## src/rtl/protocol_pkg.sv

```systemverilog
// protocol_pkg: receive FSM states and frame bit levels shared with the upstream FSM
package protocol_pkg;

    typedef enum logic [1:0] {RX_IDLE, RX_DATA, RX_STOP} rx_state_t;

    localparam logic START_BIT = 1'b1;
    localparam logic STOP_BIT  = 1'b0;

endpackage

```

## src/rtl/protocol_hold_reg.sv

```systemverilog
// protocol_hold_reg: one-entry valid/ready holding register
module protocol_hold_reg #(
    parameter int W = 8
) (
    input  logic         clk,
    input  logic         rst,
    input  logic         load,
    input  logic [W-1:0] data_in,
    input  logic         out_ready,
    output logic [W-1:0] out_data,
    output logic         out_valid,
    output logic         slot_free
);

    assign slot_free = !out_valid || out_ready;

    // a load in the same cycle as a consume keeps the slot full
    always_ff @(posedge clk or posedge rst) begin
        if (rst) begin
            out_data  <= '0;
            out_valid <= 1'b0;
        end else if (load) begin
            out_data  <= data_in;
            out_valid <= 1'b1;
        end else if (out_ready) begin
            out_valid <= 1'b0;
        end
    end

endmodule

```

## src/rtl/protocol_rx_deser.sv

```systemverilog
// protocol_rx_deser: deserializes start/data/stop frames into words on a valid/ready output
module protocol_rx_deser
    import protocol_pkg::*;
#(
    parameter int DATA_W    = 8,
    parameter bit MSB_FIRST = 1'b0,
    parameter int ERR_CNT_W = 8
) (
    input  logic                 clk,
    input  logic                 rst,
    input  logic                 din,
    output logic [DATA_W-1:0]    out_data,
    output logic                 out_valid,
    input  logic                 out_ready,
    output logic                 busy,
    output logic                 frame_err,
    output logic                 overflow,
    output logic [ERR_CNT_W-1:0] err_cnt
);

    localparam int CW = $clog2(DATA_W);

    rx_state_t         state;
    logic [CW-1:0]     bit_cnt;
    logic [DATA_W-1:0] sr;
    logic [DATA_W-1:0] sr_next;
    logic              slot_free;
    logic              load;
    logic              err_event;

    assign sr_next   = MSB_FIRST ? {sr[DATA_W-2:0], din} : {din, sr[DATA_W-1:1]};
    assign load      = (state == RX_STOP) && (din == STOP_BIT) && slot_free;
    assign err_event = (state == RX_STOP) && ((din != STOP_BIT) || !slot_free);
    assign busy      = (state != RX_IDLE);

    always_ff @(posedge clk or posedge rst) begin
        if (rst) begin
            state     <= RX_IDLE;
            bit_cnt   <= '0;
            sr        <= '0;
            frame_err <= 1'b0;
            overflow  <= 1'b0;
            err_cnt   <= '0;
        end else begin
            frame_err <= 1'b0;
            overflow  <= 1'b0;
            if (err_event && (err_cnt != '1))
                err_cnt <= err_cnt + 1'b1;
            case (state)
                RX_IDLE: begin
                    if (din == START_BIT) begin
                        state   <= RX_DATA;
                        bit_cnt <= '0;
                    end
                end
                RX_DATA: begin
                    sr      <= sr_next;
                    bit_cnt <= bit_cnt + 1'b1;
                    if (bit_cnt == CW'(DATA_W - 1))
                        state <= RX_STOP;
                end
                RX_STOP: begin
                    state     <= RX_IDLE;
                    frame_err <= (din != STOP_BIT);
                    overflow  <= (din == STOP_BIT) && !slot_free;
                end
                default: state <= RX_IDLE;
            endcase
        end
    end

    protocol_hold_reg #(.W(DATA_W)) u_hold (
        .clk       (clk),
        .rst       (rst),
        .load      (load),
        .data_in   (sr),
        .out_ready (out_ready),
        .out_data  (out_data),
        .out_valid (out_valid),
        .slot_free (slot_free)
    );

endmodule
```

## config.mk

```make
export PLATFORM = asap7
export DESIGN_NAME = protocol_rx_deser
export DESIGN_NICKNAME = d
export VERILOG_FILES = /design/src/rtl/protocol_pkg.sv /design/src/rtl/protocol_hold_reg.sv /design/src/rtl/protocol_rx_deser.sv
export SDC_FILE = /design/constraint.sdc
export NUM_CORES = 1
export LEC_CHECK = 0
export BUFFER_PORTS_ARGS = -buffer_cell BUFx2_ASAP7_75t_R
export CORE_MARGIN = 1
export CORE_UTILIZATION = 35
export CORNER = WC
export CTS_BUF_LIST = BUFx8_ASAP7_75t_R BUFx16f_ASAP7_75t_R
export CTS_CLUSTER_SIZE = 8
export DETAILED_ROUTE_END_ITERATION = 10
export GPL_ROUTABILITY_DRIVEN = 0
export GPL_TIMING_DRIVEN = 0
export SLEW_MARGIN = 20
export SYNTH_ARGS = -nofsm -noshare
export SYNTH_HDL_FRONTEND = slang
export SYNTH_SLANG_ARGS = --single-unit
```

## constraint.sdc

```tcl
# times in ps, capacitances in fF
create_clock -name clk -period 350 [get_ports clk]
set_input_delay 35 -clock clk [delete_from_list [all_inputs] [get_ports clk]]
set_output_delay 35 -clock clk [all_outputs]
set_load 5 [all_outputs]
```

==> flow_metrics.py, run 1 <==
metrics = {
    "outcome": {
        "status": "finished clean",
    },
    "synthesis": {
        "synth_most_common_cell": "DFFASRHQNx1",
        "synth.largest_area_cell": "DFFASRHQNx1",
        "ys_top_cells_by_area": "DFFASRHQNx1 (55%), AOI21x1 (11%), INVx1 (5.1%)",
        "yosys_register_bits": 32,
        "syn_area_per_cell_um2": 0.154,
        "syn_inst": 144,
        "yosysWarnings": 1,
        "synth-main-ff-cell": "DFFASRHQNx1",
        "synthTopCellsByCount": "DFFASRHQNx1 (32), INVx1 (26), AOI21x1 (20), AND2x2 (9), AND3x1 (9)",
        "synthArstFlopShare_pct": 100,
        "syn_area_um2": 22.2,
        "synth.distinct_cells": 26,
        "synth_seq_area_share_pct": 54.7,
        "yosysTopAreaCellShare_pct": 54.7,
    },
    "floorplanning": {
        "rows": 29,
        "die_y_um": 9.96,
        "initial_core_util_pct": 35.9,
        "dieArea_um2": 99.1,
        "die_w_um": 9.96,
        "design.core.area_um2": 61.7,
        "io_pins": 24,
    },
    "timing": {
        "fin_hold_ws_ps": 5.41,
        "tightest_slew_ps": 95.0,
        "clock_skew_ps": 2.92,
        "finalMaxSlewViolations": 0,
        "max_freq_mhz": 2950,
        "final-setup-viol-count": 0,
        "finalCritPeriodShare_pct": 97.0,
        "period_minus_slack_ps": 339,
        "finalHoldViolations": 0,
        "setup_ws_ps": 10.6,
        "slew_headroom_pct": 70.3,
        "tns_ps": 0,
    },
    "detailed_routing": {
        "wl_m4_um": 24,
        "dr.pass1.iters": 2,
        "vias": 1469,
        "post_drt_wl_per_cell_um": 1.32,
        "antenna_violating_nets_post_route": 0,
        "drcViolationCount": 0,
        "m2Wirelength_um": 152,
        "m3RoutedLength_um": 170,
        "drtIter0Drc": 43,
        "viasPerCell": 5.36,
        "routed_wirelength_um": 362,
    },
    "layout": {
        "multi_input_area_um2": 8.50,
        "antenna_cells": 0,
        "synthToLayoutAreaGrowth_pct": 31.6,
        "drive_gt1_share_pct": 31.0,
        "final_nets": 220,
        "n_fill_cell": 357,
        "fin_area_um2": 29.2,
        "regArea_um2": 12.1,
    },
    "setup_path": {
        "critPathMaxFanout": 6,
        "critPathKind": "flip-flop to flip-flop",
        "cp-end-kind": "flip-flop",
        "cp.arrival_ps": 371,
        "worstPathRequired_ps": 382,
        "worst_setup_path_start_kind": "flip-flop",
    },
    "placement": {
        "dp_hpwl_um": 270,
        "io_buffers": 23,
        "dpl_cell_area_um2": 27.3,
        "post-place-ws_ps": 0.600,
    },
    "clock_tree": {
        "cts.sinks": 32,
        "htreeDepth": 2,
        "cts_tree": "done",
        "clockBufferDepth": 2,
        "cts_made_buffers": 5,
        "clk_pin_slew_ps": 21,
        "clk_latency_ps": 65,
        "cts_root_buf": "BUFx8",
    },
    "pwr": {
        "p_leak_nw": 294,
        "irDropWorstVdd_uv": 2630,
        "total_power_w": 0.000359,
        "p_per_area_nw_per_um2": 12300,
    },
    "run": {
        "cap_violations": 0,
    },
    "grt": {
        "grt_pass1_vias": 1352,
        "grt_pass1_wl_um": 612,
        "grt_overflow": 0,
        "grt_max_degree": 15,
        "track_usage_pct": 4.84,
    },
    "min_path": {
        "hold_path.class": "input pin to asynchronous set/reset pin",
    },
}
-- flip-flops by register name, indices dropped and copies added, names as in the netlist --
register	flops
state	2
u_hold.out_valid	1
bit_cnt	3
err_cnt	8
overflow	1
frame_err	1
sr	8
u_hold.out_data	8
-- cell families after synthesis --
group | count (synthesis) | synth area share, %
and+or+nand+nor | 46 | 19.3
AOI/OAI and AO/OA | 32 | 16.6
DFF | 32 | 54.7
other | 1 | 0.197
xor gates and xnor gates | 3 | 2.37
buffers and inverters | 30 | 6.78
-- cell type report --
class / instances / area share, %
Clock buffer: 7 / 4.20
Sequential cell: 32 / 41.6
Tap cell: 58 / 5.80
Tie cell: 32 / 4.80
Inverter: 27 / 4.15
Timing Repair Buffer: 34 / 9.20
Multi-Input combinational cell: 81 / 29.2
Buffer: 3 / 1.10
-- power by group --
group | switching [W] | internal, W | leakage (nW)
clock | 0.0000276 | 0.0000528 | 23.1
sequential | 0.0000254 | 0.000119 | 85.2
combinational | 0.0000729 | 0.0000609 | 185
total | 0.000126 | 0.000233 | 294
-- cell usage in the layout, fill, tap and decap left out, drive strengths merged --
master,instances
AND4,1
NOR2,8
AO21,4
AND5,1
NAND2,5
AOI21,20
OR5,1
OAI21,1
AND2,9
TIEHI,32
AO211,1
BUF,44
XNOR2,3
OR3,3
OR2,1
DFFASRHQN,32
OA21,4
AND3,10
INV,27
OA211,2
OR4,7
-- repair_timing --
| item | 4_1_cts | 5_1_grt |
|---|---|---|
| gates resized for setup | 0 | 2 |
| gates cloned | 0 | 0 |
| setup endpoints to repair | 1 | 20 |
| hold endpoints to repair | 5 | 0 |
| setup buffers | 2 | 6 |
| hold buffers | 1 | 0 |
-- final timing paths --
| check | from | end | slack (ps) | cells past startpoint |
|---|---|---|---|---|
| worst max-delay path | u_hold.out_valid | err_cnt[5] | 11 | 4 |
| worst min-delay path | rst | frame_err | 5 | 3 |
| worst max register to register | u_hold.out_valid | err_cnt[5] | 11 | 4 |
| worst min register to register | sr[0] | u_hold.out_data[0] | 87 | 1 |
| max in group asynchronous | rst | bit_cnt[0] | 272 | 4 |
| min in group clk | din | frame_err | 11 | 2 |
-- metrics by stage --
step                      instances  util (%)
after floorplan                 175         -
after global placement          256      43.6
after detailed placement        258      44.1
after CTS                       268      46.5
after global routing            274      47.2
final                           274      47.2
-- worst max-delay path: stages, from the launching register on --
cell	delay [ps]
DFFASRHQNx1	103
NOR2x1	42
OA211x2	65
AND4x2	61
XNOR2x1	34
-- metal layers --
| layer | GRT usage (%) | vias up | share of wire, % |
|---|---|---|---|
| M7 | 0 | - | 0 |
| M6 | 0 | 0 | 0 |
| M5 | 1.86 | 0 | 4.1 |
| M4 | 2.11 | 22 | 6.6 |
| M3 | 8.94 | 60 | 47 |
| M2 | 10.9 | 812 | 42 |
| M1 | - | 575 | - |
(Power assumes the default switching activity.)
==> inputs of run 2 (changes only) <==
- SYNTH_HIERARCHICAL: unset -> 1
- SYNTH_MINIMUM_KEEP_SIZE: unset -> 0
==> flow_metrics.py, run 2 <==
metrics = {
    "setup_path": {
        "critPathMaxFanout": 7,
        "critPathKind": "flip-flop to flip-flop",
        "worst_setup_path_start_kind": "flip-flop",
        "r2r_end": "u_hold/out_data[4]",
        "worstPathRequired_ps": 386,
        "cp-end-kind": "flip-flop",
        "cp.arrival_ps": 387,
        "startpoint": "state[1]",
        "setup.worst_path.end": "u_hold/out_data[4]",
        "ff2ff_setup_slack_ps": -1,
        "r2r_cells": 8,
        "r2r_start": "state[1]",
    },
    "pwr": {
        "irDropWorstVdd_uv": 3170,
        "p_leak_nw": 346,
        "clockPowerShare_pct": 23.5,
        "switchingPower_w": 0.000111,
        "p_sw_share_pct": 32.2,
        "p_seq_share_pct": 38.6,
        "p_int_w": 0.000232,
        "total_power_w": 0.000343,
        "p_per_area_nw_per_um2": 11300,
        "power_frac_comb_pct": 37.9,
    },
    "synthesis": {
        "synth_seq_area_share_pct": 53.5,
        "syn_area_um2": 22.7,
        "yosys_register_bits": 32,
        "synthArstFlopShare_pct": 100,
        "yosysWarnings": 33,
        "ys_top_cells_by_area": "DFFASRHQNx1 (54%), OA21x2 (9.0%), INVx1 (7.1%)",
        "synth.distinct_cells": 28,
        "yosysTopAreaCellShare_pct": 53.5,
        "synth_most_common_cell": "INVx1",
        "syn_area_per_cell_um2": 0.145,
        "syn_inst": 156,
        "synthTopCellsByCount": "INVx1 (37), DFFASRHQNx1 (32), OA21x2 (20), NAND2x1 (13), OR3x1 (10)",
        "synth.largest_area_cell": "DFFASRHQNx1",
        "synth-main-ff-cell": "DFFASRHQNx1",
    },
    "grt": {
        "grt_pass1_vias": 1403,
        "grt_pass1_wl_um": 609,
        "grt_max_degree": 24,
        "grt_overflow": 0,
        "track_usage_pct": 4.65,
    },
    "layout": {
        "synthToLayoutAreaGrowth_pct": 33.7,
        "drive_gt1_share_pct": 37.9,
        "post_layout_nonfiller_instances": 285,
        "final_nets": 231,
        "n_fill_cell": 356,
        "antenna_cells": 0,
        "final_common_cell": "INVx1",
        "largestRegisters": "err_cnt x8, sr x8, u_hold/out_data x8",
        "layout_common_cells": "INVx1 (35), DFFASRHQNx1 (32), TIEHIx1 (32)",
    },
    "detailed_routing": {
        "antenna_violating_nets_post_route": 0,
        "drcViolationCount": 0,
        "post_drt_wl_per_cell_um": 1.25,
        "dr.pass1.iters": 3,
        "routed_wirelength_um": 355,
        "viasPerCell": 5.11,
        "drtIter0Drc": 20,
        "vias": 1455,
    },
    "clock_tree": {
        "cts_hold_repair.buffers": 0,
        "clk_latency_ps": 65,
        "htreeDepth": 2,
        "cts_tree": "done",
        "clockBufferDepth": 2,
        "clk_pin_slew_ps": 21,
        "cts_made_buffers": 5,
        "cts_root_buf": "BUFx8",
        "cts.sinks": 32,
    },
    "min_path": {
        "hold_path.class": "input pin to asynchronous set/reset pin",
    },
    "timing": {
        "finalHoldViolations": 2,
        "period_minus_slack_ps": 351,
        "final-setup-viol-count": 5,
        "setup_ws_ps": -1.04,
        "tightest_slew_ps": 148,
        "clock_skew_ps": 2.85,
        "max_freq_mhz": 2850,
        "slew_headroom_pct": 53.9,
        "fin_hold_ws_ps": -0.958,
        "rsz0062_at_grt": "true",
        "finalCritPeriodShare_pct": 100,
        "finalMaxSlewViolations": 0,
    },
    "floorplanning": {
        "initial_core_util_pct": 36.2,
        "design.core.area_um2": 62.6,
        "rows": 29,
        "die_w_um": 10.0,
        "die_y_um": 10.0,
        "io_pins": 24,
        "dieArea_um2": 101,
    },
    "placement": {
        "io_buffers": 23,
        "placed_cells": 267,
        "dp_hpwl_um": 258,
    },
    "outcome": {
        "status": "finished with violations",
        "violations": "negative hold slack, negative setup slack",
    },
    "run": {
        "cap_violations": 0,
    },
}
run 2: changes by cell type after synthesis, sizes merged, moves of 2 or more:
cell	delta
OR3	+7
AND2	-7
AO21	-2
NAND2	+9
BUF	+2
INV	+13
OA21	+16
AND4	+2
AND3	-8
OAI21	+2
AOI21	-16
NOR2	-5
OR4	-2
run 2: cell type report:
cell class              count  area (um^2)  share of cell area, %
plain buffers               4        0.642                   2.12
clock buffers               7         1.22                   4.04
inverters                  40         1.88                   6.21
tie cells                  32         1.40                   4.62
well taps                  58         1.69                   5.58
repair buffers             35         3.02                   9.97
flip-flops and latches     32         12.1                   40.1
multi-input cells          77         8.30                   27.4
run 2: logic make-up after synthesis:
family | after synthesis | synth area share [%]
xor+xnor | 3 | 2.32
other cells | 2 | 0.386
buf+inv | 45 | 11.0
compound gates | 32 | 15.5
simple gates | 42 | 17.2
flops | 32 | 53.5
run 2: what timing repair did:
item,in CTS,in global routing
cloned,0,0
resized for setup,2,10
setup buffers,10,2
endpoints found under the setup margin,11,8
pin swaps,3,0
run 2: stage by stage:
| stage | setup TNS, ps | cell area (um^2) | util, % | setup slack, ps |
|---|---|---|---|---|
| 5_1_grt | -66.5 | 30.3 | 48.4 | -9.14 |
| 2_1_floorplan | -11.0 | 24.1 | - | -9.56 |
| 3_5_place_dp | -91.1 | 27.5 | 43.9 | -32.1 |
| 4_1_cts | 0 | 29.4 | 47.0 | 0.199 |
| 3_3_place_gp | -94.9 | 27.5 | 43.9 | -32.5 |
| 6_report | -2.50 | 30.3 | 48.4 | -1.04 |
run 2: critical path: stages, from the launching register on:
cell,delay [ps]
DFFASRHQNx1,91
BUFx6f,36
INVx4,11
BUFx6f,21
AND4x1,53
INVx4,26
BUFx12f,33
NAND2x2,16
OA21x2,33
run 2: layer usage:
metal	up-vias	GRT usage, %	routed length, um
M5	0	1.79	12
M1	592	-	-
M2	797	10.4	153
M3	48	8.93	166
M6	0	0	0
M4	18	1.71	22
M7	-	0	0
run 2: worst min-delay path by stage:
stage	startpoint	end	slack, ps
2_1_floorplan	din	frame_err	36
3_3_place_gp	rst	u_hold/out_valid	73
3_5_place_dp	din	frame_err	75
4_1_cts	rst	u_hold/out_valid	2
5_1_grt	rst	u_hold/out_data[7]	3
6_report	rst	u_hold/out_valid	-1
run 2: power by group through the flow:
stage	logic, W	registers, W	clock network (W)
2_1_floorplan	0.000106	0.000131	0
5_1_grt	0.000137	0.000134	0.0000842
3_5_place_dp	0.000124	0.000133	0
3_3_place_gp	0.000123	0.000132	0
6_report	0.000130	0.000132	0.0000806
4_1_cts	0.000128	0.000130	0.0000815
==> inputs of run 3 (changes only) <==
- ABC_AREA: unset -> 1
==> flow_metrics.py, run 3 <==
metrics = {
    "floorplanning": {
        "dieArea_um2": 107,
        "die_y_um": 10.3,
        "rows": 30,
        "design.core.area_um2": 66.9,
        "initial_core_util_pct": 36.3,
        "io_pins": 24,
        "die_w_um": 10.3,
    },
    "setup_path": {
        "crit_buf_inv": 0,
        "critPathMaxFanout": 8,
        "critPathKind": "flip-flop to flip-flop",
        "worstPathRequired_ps": 383,
        "cp-end-kind": "flip-flop",
        "critical_path.top_delay_family": "flip-flops",
        "critPathSlowestCell": "DFFASRHQNx1",
        "slowest_delay_ps": 118,
        "path_cells": "NOR2x1 -> NAND2x1 -> OAI21x1 -> XOR2x1",
        "worst_setup_path_start_kind": "flip-flop",
        "cp.arrival_ps": 367,
    },
    "detailed_routing": {
        "wl_m4_um": 21,
        "dr.pass1.iters": 2,
        "viasPerCell": 4.98,
        "m2Wirelength_um": 155,
        "drtIter0Drc": 23,
        "antenna_violating_nets_post_route": 0,
        "routed_wirelength_um": 367,
        "vias": 1490,
        "drcViolationCount": 0,
        "m3RoutedLength_um": 175,
        "post_drt_wl_per_cell_um": 1.23,
    },
    "clock_tree": {
        "cts_tree": "done",
        "clockBufferDepth": 2,
        "htreeDepth": 2,
        "cts_root_buf": "BUFx8",
        "cts.sinks": 32,
        "clk_latency_ps": 66,
        "clk_pin_slew_ps": 21,
        "cts_made_buffers": 5,
    },
    "pwr": {
        "irDropWorstVdd_uv": 3010,
        "p_per_area_nw_per_um2": 12400,
        "p_leak_nw": 318,
    },
    "synthesis": {
        "ys_top_cells_by_area": "DFFASRHQNx1 (50%), NOR2x1 (8.7%), NAND2x1 (7.2%)",
        "synth_most_common_cell": "INVx1",
        "synthTopCellsByCount": "INVx1 (36), DFFASRHQNx1 (32), NOR2x1 (24), NAND2x1 (20), OAI21x1 (15)",
        "synth.distinct_cells": 23,
        "synth.largest_area_cell": "DFFASRHQNx1",
        "synthArstFlopShare_pct": 100,
        "syn_area_per_cell_um2": 0.145,
        "yosysTopAreaCellShare_pct": 50.0,
        "yosysWarnings": 33,
        "synth_seq_area_share_pct": 50.0,
        "synth-main-ff-cell": "DFFASRHQNx1",
        "syn_inst": 167,
        "yosys_register_bits": 32,
        "syn_area_um2": 24.3,
    },
    "timing": {
        "finalHoldViolations": 9,
        "clock_skew_ps": 2.38,
        "finalCritPeriodShare_pct": 95.4,
        "max_freq_mhz": 3000,
        "setup_ws_ps": 16.3,
        "rsz0062_at_grt": "false",
        "final-setup-viol-count": 0,
        "period_minus_slack_ps": 334,
        "fin_hold_ws_ps": -0.677,
        "slew_headroom_pct": 50.1,
        "tightest_slew_ps": 160,
        "finalMaxSlewViolations": 0,
    },
    "outcome": {
        "violations": "negative hold slack",
        "status": "finished with violations",
    },
    "placement": {
        "io_buffers": 23,
        "placed_cells": 280,
        "dp_hpwl_um": 272,
        "post-place-ws_ps": -7.68,
    },
    "min_path": {
        "hold_path.class": "input pin to asynchronous set/reset pin",
    },
    "grt": {
        "grt_pass1_vias": 1441,
        "grt_overflow": 0,
        "track_usage_pct": 4.51,
        "grt_max_degree": 24,
        "grt_pass1_wl_um": 619,
    },
    "layout": {
        "drive_gt1_share_pct": 27.6,
        "largestRegisters": "err_cnt x8, sr x8, u_hold/out_data x8",
        "post_layout_nonfiller_instances": 299,
        "n_fill_cell": 376,
        "final_nets": 242,
        "antenna_cells": 0,
        "final_common_cell": "BUFx2",
        "synthToLayoutAreaGrowth_pct": 28.4,
        "layout_common_cells": "BUFx2 (34), INVx1 (33), DFFASRHQNx1 (32), TIEHIx1 (32), NOR2x1 (24)",
    },
    "run": {
        "cap_violations": 0,
    },
}
-- run 3: cell types whose count changed after synthesis, sizes merged, moves of 2 or more --
cell / previous run / this run
NOR2: 3 / 26
XOR2: 0 / 3
OR4: 5 / 0
INV: 40 / 38
OA21: 20 / 2
OAI21: 3 / 15
OAI22: 0 / 2
AND4: 3 / 0
OR3: 10 / 0
AO21: 2 / 9
NAND2: 14 / 24
-- run 3: layout make-up --
cell class,instances,area [um^2],share of cell area (%)
flip-flops and latches,32,12.1,39.0
multi-input cells,91,9.43,30.3
repair buffers,34,2.48,7.96
inverters,38,1.78,5.71
well taps,60,1.75,5.62
tie cells,32,1.40,4.49
clock buffers,7,1.22,3.93
plain buffers,4,0.875,2.81
clock inverters,1,0.0729,0.234
-- run 3: per-stage QoR --
step	utilization [%]	power, W	TNS, ps	instance area (um^2)	hold WS (ps)
after CTS	45.8	0.000385	0	30.7	1.15
after detailed placement	43.4	0.000296	-32.0	29.0	53.9
after floorplan	-	0.000268	0	25.6	26.7
after global placement	43.3	0.000295	-33.9	29.0	53.2
final	46.5	0.000385	0	31.1	-0.677
after global routing	46.5	0.000400	0	31.1	1.79
-- run 3: worst register-to-register path: stages, from the launching register on --
cell and delay, ps:
DFFASRHQNx1 118, NOR2x1 38, NAND2x1 20, OAI21x1 71, XOR2x1 55
-- run 3: final timing paths --
path	from	to	slack, ps	cells past startpoint
setup / recovery	err_cnt[7]	err_cnt[0]	16	4
hold / removal	rst	u_hold/out_data[7]	-0.7	2
setup reg to reg	err_cnt[7]	err_cnt[0]	16	4
hold reg to reg	u_hold/out_data[4]	u_hold/out_data[4]	82	1
max in group asynchronous	rst	frame_err	301	2
min in group clk	out_ready	u_hold/out_valid	4	3
-- run 3: power by group --
part	switching (W)	leakage [nW]	internal, W
clock	0.0000304	24.2	0.0000537
combinational	0.0000907	221	0.0000681
sequential	0.0000228	73.6	0.000119
total	0.000144	318	0.000241
-- run 3: cell families after synthesis --
group                  after synthesis  synth area share [%]
other                                2                 0.361
AND/OR/NAND/NOR                     55                  21.6
AO/OA/AOI/OAI                       31                  13.9
flip-flops                          32                  50.0
buffers and inverters               42                  10.8
XOR/XNOR                             5                  3.37
-- run 3: what timing repair did --
item | 4_1_cts | 5_1_grt
gates cloned | 0 | 0
hold endpoints to repair | 1 | 0
pin swaps | 3 | 2
hold buffers | 1 | 0
setup buffers | 4 | 6
endpoints found under the setup margin | 12 | 5
resized for setup | 0 | 2
-- run 3: layer usage --
layer	vias to the layer above	share of wire, %	global-route usage, %
M7	-	0	0
M6	0	0	0
M1	599	-	-
M3	47	48	8.92
M4	18	5.7	1.65
M5	0	4.4	1.99
M2	826	42	9.51
